## src/rtl/inst_buffer_pkg.sv

```systemverilog
`default_nettype none
// ---------------------------------------------------------------------------
// Module      : inst_buffer_pkg
// Description : Shared widths, default depth and entry type for the
//               fetch-to-decode instruction buffer.
// Revision    : 1.0 - initial release
// ---------------------------------------------------------------------------
package inst_buffer_pkg;

  localparam int XLEN       = 32;
  localparam int IBUF_DEPTH = 8;

  typedef logic [31:0] inst_t;

  typedef struct packed {
    inst_t           inst;
    logic [XLEN-1:0] pc;
  } ibuf_entry_t;

endpackage
`default_nettype wire

```

## src/rtl/inst_buffer.sv

```systemverilog
`default_nettype none
// ---------------------------------------------------------------------------
// Module      : inst_buffer
// Description : Circular FIFO of {inst, pc} entries between fetch and decode,
//               with flush recovery and a registered (non-bypassed) head.
// Revision    : 1.0 - initial release
// ---------------------------------------------------------------------------
module inst_buffer
  import inst_buffer_pkg::*;
#(
  parameter int DEPTH = IBUF_DEPTH
) (
  input  logic                         clock,
  input  logic                         reset_n,
  input  logic                         flush,
  input  logic                         in_valid,
  input  inst_t                        in_inst,
  input  logic [XLEN-1:0]              in_pc,
  output logic                         in_ready,
  output logic                         out_valid,
  output inst_t                        out_inst,
  output logic [XLEN-1:0]              out_pc,
  input  logic                         out_ready,
  output logic [$clog2(DEPTH+1)-1:0]   count
);

  localparam int PTR_W = $clog2(DEPTH);
  localparam int CNT_W = $clog2(DEPTH+1);

  ibuf_entry_t      mem_q [DEPTH];
  logic [PTR_W-1:0] head_q, head_d;
  logic [PTR_W-1:0] tail_q, tail_d;
  logic [CNT_W-1:0] count_q, count_d;
  logic             push;
  logic             pop;

  // Full blocks fetch even when the head is being consumed: no passthrough.
  always_comb begin
    in_ready  = (count_q < CNT_W'(DEPTH));
    out_valid = (count_q != '0);
    push      = in_valid & in_ready & ~flush;
    pop       = out_valid & out_ready & ~flush;
  end

  always_comb begin
    head_d  = head_q;
    tail_d  = tail_q;
    count_d = count_q;
    if (flush) begin
      head_d  = '0;
      tail_d  = '0;
      count_d = '0;
    end else begin
      if (push) tail_d = tail_q + PTR_W'(1);
      if (pop)  head_d = head_q + PTR_W'(1);
      case ({push, pop})
        2'b10:   count_d = count_q + CNT_W'(1);
        2'b01:   count_d = count_q - CNT_W'(1);
        default: count_d = count_q;
      endcase
    end
  end

  always_ff @(posedge clock or negedge reset_n) begin
    if (!reset_n) begin
      head_q  <= '0;
      tail_q  <= '0;
      count_q <= '0;
    end else begin
      head_q  <= head_d;
      tail_q  <= tail_d;
      count_q <= count_d;
    end
  end

  // Entry storage is never cleared; only pointers and the counter are.
  always_ff @(posedge clock) begin
    if (push) mem_q[tail_q] <= '{inst: in_inst, pc: in_pc};
  end

  always_comb begin
    out_inst = '0;
    out_pc   = '0;
    if (out_valid) begin
      out_inst = mem_q[head_q].inst;
      out_pc   = mem_q[head_q].pc;
    end
    count = count_q;
  end

endmodule
`default_nettype wire
```

## config.mk

```make
export PLATFORM = asap7
export DESIGN_NAME = inst_buffer
export DESIGN_NICKNAME = d
export VERILOG_FILES = /design/src/rtl/inst_buffer_pkg.sv /design/src/rtl/inst_buffer.sv
export SDC_FILE = /design/constraint.sdc
export NUM_CORES = 1
export LEC_CHECK = 0
export ABC_CLOCK_PERIOD_IN_PS = 220
export BUFFER_PORTS_ARGS = -buffer_cell BUFx2_ASAP7_75t_R
export CORE_AREA = 1 1 21.1 36.2
export CORNER = BC
export DETAILED_ROUTE_END_ITERATION = 10
export DIE_AREA = 0 0 22.1 37.2
export PLACE_DENSITY = 0.74
export SLEW_MARGIN = 15
export SYNTH_ARGS = -nofsm -noshare
export SYNTH_HDL_FRONTEND = slang
export SYNTH_SLANG_ARGS = --single-unit
```

## constraint.sdc

```tcl
# times in ps, capacitances in fF
create_clock -name clock -period 220 [get_ports clock]
set_input_delay 44 -clock clock [delete_from_list [all_inputs] [get_ports clock]]
set_output_delay 44 -clock clock [all_outputs]
set_load 0.5 [all_outputs]
```

==> results of run 1 <==
synth_stat cells, types with 12 or more instances:
master | count | area [µm²]
BUFx4f_ASAP7_75t_R | 19 | 2.22
AO21x2_ASAP7_75t_R | 56 | 5.72
BUFx6f_ASAP7_75t_R | 12 | 1.75
BUFx3_ASAP7_75t_R | 51 | 4.46
AND3x1_ASAP7_75t_R | 197 | 17.2
AOI21x1_ASAP7_75t_R | 66 | 7.70
DFFHQNx1_ASAP7_75t_R | 512 | 149
BUFx12f_ASAP7_75t_R | 26 | 6.82
NAND2x1_ASAP7_75t_R | 261 | 22.8
BUFx2_ASAP7_75t_R | 135 | 9.84
OA211x2_ASAP7_75t_R | 258 | 30.1
OR3x1_ASAP7_75t_R | 131 | 11.5
AO21x1_ASAP7_75t_R | 458 | 40.1
INVx1_ASAP7_75t_R | 334 | 14.6
NOR2x1_ASAP7_75t_R | 321 | 28.1
power breakdown:
| group | leakage, nW | total, mW | switching (mW) | internal [mW] |
|---|---|---|---|---|
| registers | 77.0 | 5.58 | 0.649 | 4.93 |
| logic | 206 | 3.78 | 1.52 | 2.26 |
| clock network | 10.3 | 2.54 | 1.26 | 1.28 |
| total | 294 | 11.9 | 3.43 | 8.47 |
critical path, stage by stage, from the launching register on:
cell                     delay, ps
DFFASRHQNx1_ASAP7_75t_R         44
BUFx3_ASAP7_75t_R               19
BUFx12f_ASAP7_75t_R             14
BUFx12f_ASAP7_75t_R             16
BUFx12f_ASAP7_75t_R             14
NAND2x2_ASAP7_75t_R              6
OA211x2_ASAP7_75t_R             26
OR3x1_ASAP7_75t_R               26
AND3x1_ASAP7_75t_R              17
BUFx3_ASAP7_75t_R               13
worst paths after layout:
check                             start      endpoint  cells past startpoint
max                           head_q[0]     out_pc[5]                      9
min reg2reg                mem_q[5][33]  mem_q[5][33]                      2
min                            in_pc[2]   mem_q[3][2]                      3
min in group asynchronous       reset_n      count[1]                      5
max reg2reg                    count[2]      count[2]                      9
max in group asynchronous       reset_n     head_q[0]                      5
layout make-up:
type                       instances  area, µm²  area share, %
multi-input combinational       1783        170           40.9
clock buffer                      39       9.90           2.39
clock inverter                     5      0.802          0.194
tie                               10      0.437          0.106
timing repair buffer             526       58.1           14.0
tap                              260       7.58           1.83
inverter                         335       15.0           3.61
sequential                       522        153           36.9
per-layer routing:
metal,GRT usage (%),vias up,wire length (µm)
M1,-,10200,-
M2,25.0,14300,2830
M3,27.9,1481,4620
M4,1.58,145,743
M5,2.20,0,214
M6,0,0,0
M7,0,-,0
per-stage QoR:
step | instance area (µm²) | worst slack (ps) | std cells | setup TNS (ps) | hold slack (ps)
6_report | 414 | -104 | 3480 | -6181 | 1.82
5_1_grt | 414 | -111 | 3480 | -6882 | 0.0569
4_1_cts | 406 | -103 | 3446 | -6320 | 0.00442
3_5_place_dp | 374 | -30.0 | 3208 | -883 | 44.3
3_3_place_gp | 374 | -28.6 | 3208 | -820 | 44.2
2_1_floorplan | 362 | -8.66 | 2893 | -8.66 | 27.1
what timing repair did:
| item | CTS | global route |
|---|---|---|
| pin swaps | 104 | 84 |
| setup buffers | 14 | 18 |
| hold buffers | 157 | 10 |
| resized for setup | 143 | 101 |
| cloned | 25 | 8 |
| setup endpoints to repair | 67 | 119 |
| hold endpoints to repair | 522 | 17 |
flip-flops by register name (all words and copies together) (netlist names):
register and cells:
count 4, head_q 3, tail_q 3, mem_q 512
kinds of logic after synthesis:
kind of cell,Yosys count
other cells,1
xor+xnor,3
compound gates,845
fa+ha+maj,1
simple gates,934
buf+inv,578
flops,522
==> impl_metrics.yaml, run 1 <==
status:
  run_status: "finished with violations"
  violations: "negative setup slack"
sta:
  setup_ws_ps: -104
  setup_viol: 79
  finalHoldViolCount: 0
  report.final.slew_viol_count: 0
  finalClockSkew_ps: 10.1
  slew_headroom_pct: 69.5
  setup_repair_after_global_routing_missed_its_margin: "yes"
  max_freq_mhz: 3090
  timing.final.crit_period_ps: 324
  worst_pin_slew_ps: 97.6
  period_share_pct: 147
power_and_ir_drop:
  power_density_mw_per_mm2: 28700
  power_mw: 11.9
  irDropWorstVdd_mv: 10.6
  power_leakage_nw: 294
synth:
  synth_compound_gate_area_share_pct: 23.4
  synthXorXnorAreaFrac_pct: 0.133
  synth.yosys.seq_area_share_pct: 42.4
  ys_async_sr_fraction_pct: 1.92
  synthesis.yosys.warnings: 1
  ys_ff_latch: 522
  netlist_area_um2: 361
  postSynthCellCount: 2884
  combinational_family_with_the_most_area_after_synthesis: "compound AO/OA/AOI/OAI gates"
  simple_gate_share_of_the_synthesized_area_pct: 23.0
  post_synth.cell_area_avg_um2: 0.125
  yosys_most_used_dff: "DFFHQNx1_ASAP7_75t_R"
  synthAdderAreaFrac_pct: 0.0566
  post_synth_num_cell_types: 32
floorplanning:
  core.rowCount: 130
  die_width_um: 22.1
  fp.coreArea_um2: 703
  initial_utilization_pct: 51.3
  floorplan.die_area_um2: 822
  pin_count: 139
  die_height_um: 37.2
worst_hold_path:
  min_path_type: "in2reg"
layout:
  final_common_cell: "DFFHQNx1_ASAP7_75t_R"
  fill_cells: 3513
  drive_gt1_share_pct: 29.1
  commonest_non_fill_non_tap_cells_in_the_layout: "512 x DFFHQNx1_ASAP7_75t_R, 458 x AO21x1_ASAP7_75t_R, 327 x INVx1_ASAP7_75t_R, 320 x NOR2x1_ASAP7_75t_R, 264 x BUFx2_ASAP7_75t_R"
  layout.nets: 3273
  synthToLayoutAreaGrowth_pct: 14.8
  antenna_cells: 0
  layout.core_utilization_pct: 58.9
critical_path:
  timing.critical_path.to_type: "output pin"
  crit_path_start_kind: "flop"
  criticalPathCategory: "reg2out"
  worstPathArrival_ps: 280
  cp_data_required_time_ps: 176
  maximum_fanout_along_the_worst_path: 7
  timing.reg2reg.setup_slack_ps: -10
clocking:
  insertion_delay_ps: 77
  cts_max_path_buffers: 3
  numCtsBuffers: 25
  clkTransAtPathRegs_ps: 19
  clkSinkCount: 522
  root_buffer: "BUFx8_ASAP7_75t_R"
  cts_tree: "done"
  htree_levels: 1
detailed_routing:
  drt_drc: 0
  ant_nets: 0
  drtIter0Drc: 515
  finalWirelength_mm: 8.41
  detail_route.wl_per_cell_um: 2.42
  detailroute.via_count: 26100
  first_pass_iters: 4
  route.detailed.vias_per_inst: 7.50
placement:
  place.gp.congestion: 0.563
  place_hpwl_mm: 5.29
  port-buffer-count: 138
grt:
  grt.total_usage_pct: 11.8
  grt_start_max_net_pins: 75
  vias_in_the_first_global_route: 24200
  global_route.overflow_total: 0
  global_route_wire_length_before_repair_mm: 12.6
job:
  maxCapViolCount: 0
Power figures use the tool's default switching activity.
==> inputs of run 2 (changes only) <==
Settings changed: SETUP_SLACK_MARGIN set to 5.0.
==> run 2 against run 1 <==
  * The flow still finishes with violations (negative setup slack)
  * Total power grew 0.61%
  * Setup slack gained 1.1 ps
  * Sequential share of layout area fell by 0.40 points
  * Clock skew down 0.15 ps
  * Count of clock-buffer cells in the layout unchanged
  * Combinational power increased by 2%
  * Final cell count rose by 0.86%
  * Design area is 1.1% higher
  * Die area unchanged
  * Worst hold slack better by 1.3 ps
  * Clock power hardly changed
  * Critical endpoint unchanged
  * Largest power group unchanged
==> impl_metrics.yaml, run 2 (synthesis results as in run 1) <==
grt:
  gr-usage-m3_pct: 27.9
  grt.total_usage_pct: 11.9
  global_route_wire_length_before_repair_mm: 12.6
  global_route.overflow_total: 0
  globalRoute.busiestLayer: "M3"
  grt_use_m4_pct: 1.67
  globalRoutem2Util_pct: 25.0
  grt_start_max_net_pins: 75
  vias_in_the_first_global_route: 24200
detailed_routing:
  ant_nets: 0
  detail_route.wl_per_cell_um: 2.45
  drtIter0Drc: 600
  finalWirelength_mm: 8.61
  drt_drc: 0
  route.detailed.vias_per_inst: 7.49
  first_pass_iters: 4
  detailroute.via_count: 26300
floorplanning:
  die_width_um: 22.1
  fp.coreArea_um2: 703
  core.rowCount: 130
  pin_count: 139
  initial_utilization_pct: 51.3
  floorplan.die_area_um2: 822
  die_height_um: 37.2
layout:
  final_common_cell: "DFFHQNx1_ASAP7_75t_R"
  layout.cells.non_filler: 3510
  layout.core_utilization_pct: 59.6
  drive_gt1_share_pct: 29.9
  regMostFlops: "mem_q"
  largest_reg_flops: 512
  antenna_cells: 0
  synthToLayoutAreaGrowth_pct: 16.1
  commonest_non_fill_non_tap_cells_in_the_layout: "512 x DFFHQNx1_ASAP7_75t_R, 458 x AO21x1_ASAP7_75t_R, 327 x INVx1_ASAP7_75t_R, 315 x NOR2x1_ASAP7_75t_R, 261 x BUFx2_ASAP7_75t_R"
  layout.nets: 3303
  fill_cells: 3525
status:
  violations: "negative setup slack"
  run_status: "finished with violations"
power_and_ir_drop:
  power_density_mw_per_mm2: 28600
  power_leakage_nw: 301
  irDropWorstVdd_mv: 10.1
critical_path:
  maximum_fanout_along_the_worst_path: 7
  crit_path_start_kind: "flop"
  timing.critical_path.to_type: "output pin"
  endpoint: "out_pc[5]"
  worstPathArrival_ps: 279
  cp_data_required_time_ps: 176
  worst-r2r-cell-count: 9
  startpoint: "head_q[0]"
  timing.reg2reg.setup_slack_ps: -11
  criticalPathCategory: "reg2out"
  r2r_end: "count[2]"
  rr_startpoint: "count[2]"
sta:
  period_share_pct: 147
  finalHoldViolCount: 0
  report.final.slew_viol_count: 0
  worst_pin_slew_ps: 124
  setup_ws_ps: -103
  final.hold.worst_slack_ps: 3.08
  timing.final.crit_period_ps: 323
  setup_repair_after_global_routing_missed_its_margin: "yes"
  setup_tns_ps: -6251
  finalClockSkew_ps: 9.97
  slew_headroom_pct: 61.3
  max_freq_mhz: 3100
  setup_viol: 77
clocking:
  numCtsBuffers: 25
  cts_tree: "done"
  cts_max_path_buffers: 3
  insertion_delay_ps: 77
  htree_levels: 1
  root_buffer: "BUFx8_ASAP7_75t_R"
  clkSinkCount: 522
  clkTransAtPathRegs_ps: 18
placement:
  port-buffer-count: 138
  place.gp.congestion: 0.563
  place_hpwl_mm: 5.29
  post-place-cells: 3208
job:
  maxCapViolCount: 0
worst_hold_path:
  min_path_type: "in2reg"
run 2: stage by stage:
step           cell area, µm²  worst slack [ps]  power, mW
2_1_floorplan             362             -8.66       8.48
3_3_place_gp              374             -28.6       8.94
3_5_place_dp              374             -30.0       9.00
4_1_cts                   407              -103       11.8
5_1_grt                   419              -111       12.3
6_report                  419              -103       12.0
run 2: power by group:
group / leakage [nW] / switching (mW) / internal [mW] / total, mW
Combinational: 213 / 1.54 / 2.30 / 3.84
Sequential: 77.0 / 0.653 / 4.94 / 5.59
Clock: 10.3 / 1.26 / 1.28 / 2.54
Total: 301 / 3.45 / 8.52 / 12.0
run 2: metal layers:
metal / wire length, µm / vias to the layer above
M1: - / 10200
M2: 2850 / 14300
M3: 4770 / 1536
M4: 771 / 164
M5: 222 / 0
M6: 0 / 0
M7: 0 / -
run 2: what timing repair did:
action,CTS,global route
hold buffers,157,10
resized for setup,151,129
cloned,25,19
setup endpoints to repair,96,207
setup buffers,21,31
endpoints found under the hold margin,522,17
pin swaps,105,98
run 2: worst min path at each step:
stage,startpoint,endpoint,slack (ps),cells after the start
2_1_floorplan,reset_n,count[0],27,0
3_3_place_gp,mem_q[5][20],mem_q[5][20],44,2
3_5_place_dp,mem_q[5][1],mem_q[5][1],44,2
4_1_cts,in_inst[3],mem_q[0][35],0.004,3
5_1_grt,in_pc[9],mem_q[2][9],0.05,3
6_report,in_pc[2],mem_q[3][2],3,3
run 2: area by class of cell:
type                    instances  area (µm²)  share of cell area, %
clock buffers                  39        9.90                   2.36
flip-flops and latches        522         153                   36.5
repair inverters                1      0.0583                 0.0139
inverters                     335        14.9                   3.56
repair buffers                555        62.4                   14.9
tie cells                      10       0.437                  0.104
multi-input cells            1783         170                   40.5
clock inverters                 5       0.802                  0.191
well taps                     260        7.58                   1.81
run 2: critical path: stages (launching register included):
cell and delay, ps:
DFFASRHQNx1_ASAP7_75t_R 44, BUFx3_ASAP7_75t_R 19, BUFx12f_ASAP7_75t_R 15, BUFx12f_ASAP7_75t_R 16
BUFx12f_ASAP7_75t_R 15, NAND2x2_ASAP7_75t_R 6, OA211x2_ASAP7_75t_R 27, OR3x1_ASAP7_75t_R 25
AND3x1_ASAP7_75t_R 17, BUFx3_ASAP7_75t_R 13
==> inputs of run 3 (changes only) <==
Settings changed: PLACE_DENSITY 0.74 to 0.76.
==> run 3 against run 2 <==
  * The flow still finishes with violations (negative setup slack)
  * Global-route usage fell by 0.46 points
  * Total power fell by 2.4%
  * Non-clock buffer count fell by 106
  * Wire length fell by 7.1%
  * Maximum frequency fell by 0.30%
  * Largest cell class unchanged
==> impl_metrics.yaml, run 3 (synthesis results as in run 1) <==
layout:
  largest_reg_flops: 512
  drive_gt1_share_pct: 26.9
  fill_cells: 3519
  layout.cells.non_filler: 3403
  final_common_cell: "DFFHQNx1_ASAP7_75t_R"
  antenna_cells: 0
  layout.nets: 3195
  synthToLayoutAreaGrowth_pct: 10.9
  regMostFlops: "mem_q"
  commonest_non_fill_non_tap_cells_in_the_layout: "512 x DFFHQNx1_ASAP7_75t_R, 458 x AO21x1_ASAP7_75t_R, 327 x INVx1_ASAP7_75t_R, 321 x NOR2x1_ASAP7_75t_R, 284 x BUFx2_ASAP7_75t_R"
detailed_routing:
  finalWirelength_mm: 7.99
  ant_nets: 0
  detail_route.wl_per_cell_um: 2.35
  drtIter0Drc: 767
  drt_drc: 0
  first_pass_iters: 4
  route.detailed.vias_per_inst: 7.54
  detailroute.via_count: 25700
floorplanning:
  die_height_um: 37.2
  initial_utilization_pct: 51.3
  die_width_um: 22.1
  core.rowCount: 130
  pin_count: 139
  fp.coreArea_um2: 703
  floorplan.die_area_um2: 822
placement:
  port-buffer-count: 138
  post-place-cells: 3191
  place_hpwl_mm: 5.17
  place.gp.congestion: 0.561
critical_path:
  maximum_fanout_along_the_worst_path: 40
  crit_path_start_kind: "flop"
  rr_startpoint: "count[3]"
  startpoint: "head_q[0]"
  cp_data_required_time_ps: 176
  criticalPathCategory: "reg2out"
  timing.critical_path.to_type: "output pin"
  worst-r2r-cell-count: 10
  worstPathArrival_ps: 280
clocking:
  cts_max_path_buffers: 3
  root_buffer: "BUFx8_ASAP7_75t_R"
  htree_levels: 1
  clkSinkCount: 522
  numCtsBuffers: 24
  clkTransAtPathRegs_ps: 16
  cts_tree: "done"
  insertion_delay_ps: 75
sta:
  final.hold.worst_slack_ps: 4.21
  worst_pin_slew_ps: 100
  timing.final.crit_period_ps: 324
  slew_headroom_pct: 68.6
  setup_ws_ps: -104
  finalClockSkew_ps: 7.63
  setup_viol: 67
  period_share_pct: 147
  max_freq_mhz: 3090
  setup_repair_after_global_routing_missed_its_margin: "yes"
  report.final.slew_viol_count: 0
  finalHoldViolCount: 0
grt:
  global_route.overflow_total: 0
  global_route_wire_length_before_repair_mm: 12.3
  grt.total_usage_pct: 11.4
  grt_start_max_net_pins: 65
  vias_in_the_first_global_route: 24100
status:
  run_status: "finished with violations"
  violations: "negative setup slack"
worst_hold_path:
  min_path_type: "in2reg"
  worst_hold_path.num_cells: 3
  worst_hold_start: "in_inst[9]"
power_and_ir_drop:
  power_leakage_nw: 269
  power_density_mw_per_mm2: 29200
  irDropWorstVdd_mv: 12.6
  power_mw: 11.7
job:
  maxCapViolCount: 0
## run 3: worst paths after layout
kind	endpoint	slack, ps
worst min register to register	mem_q[5][5]	45
min in group asynchronous	count[3]	16
worst max register to register	count[2]	-14
max in group asynchronous	head_q[1]	187
worst min-delay path	mem_q[2][41]	4
worst max-delay path	out_pc[13]	-104
## run 3: what timing repair did
item,CTS,global route
gates resized for setup,28,35
hold buffers,143,8
setup buffers,5,12
gates cloned,0,1
pin swaps,4,3
setup endpoints to repair,70,70
endpoints found under the hold margin,509,18
## run 3: layout make-up
cell class | count | area [µm²] | share of cell area [%]
multi-input cells | 1783 | 169 | 42.1
well taps | 260 | 7.58 | 1.89
clock inverters | 9 | 1.28 | 0.321
clock buffers | 35 | 10.2 | 2.55
tie cells | 10 | 0.437 | 0.109
repair buffers | 449 | 44.0 | 11.0
inverters | 335 | 14.9 | 3.72
flip-flops and latches | 522 | 153 | 38.3
## run 3: per-layer routing
metal  track usage [%]  vias up  wire length (µm)
M7                   0        -                 0
M6                   0        0                 0
M5                2.14        0               184
M4                1.39      146               741
M3                26.9     1532              4380
M2                24.1    14000              2680
M1                   -    10000                 -
## run 3: critical path, stage by stage, from the launching register on
cell	delay [ps]
DFFASRHQNx1_ASAP7_75t_R	50
BUFx6f_ASAP7_75t_R	22
BUFx10_ASAP7_75t_R	25
NAND2x1_ASAP7_75t_R	20
OA211x2_ASAP7_75t_R	22
OR3x1_ASAP7_75t_R	12
AND3x1_ASAP7_75t_R	18
BUFx2_ASAP7_75t_R	13
## run 3: per-stage QoR
stage	cell area [µm²]	utilization [%]	setup TNS (ps)	setup slack [ps]
finish	400	56.9	-6010	-104
floorplan	362	-	-8.66	-8.66
global placement	373	53.1	-586	-18.7
detailed placement	373	53.1	-629	-18.5
CTS	397	56.5	-6161	-103
global route	400	56.9	-6600	-111
## run 3: power by group
| part | switching, mW | internal, mW | total, mW |
|---|---|---|---|
| logic | 1.45 | 2.05 | 3.49 |
| clock network | 1.28 | 1.35 | 2.63 |
| registers | 0.639 | 4.93 | 5.57 |
| total | 3.36 | 8.33 | 11.7 |
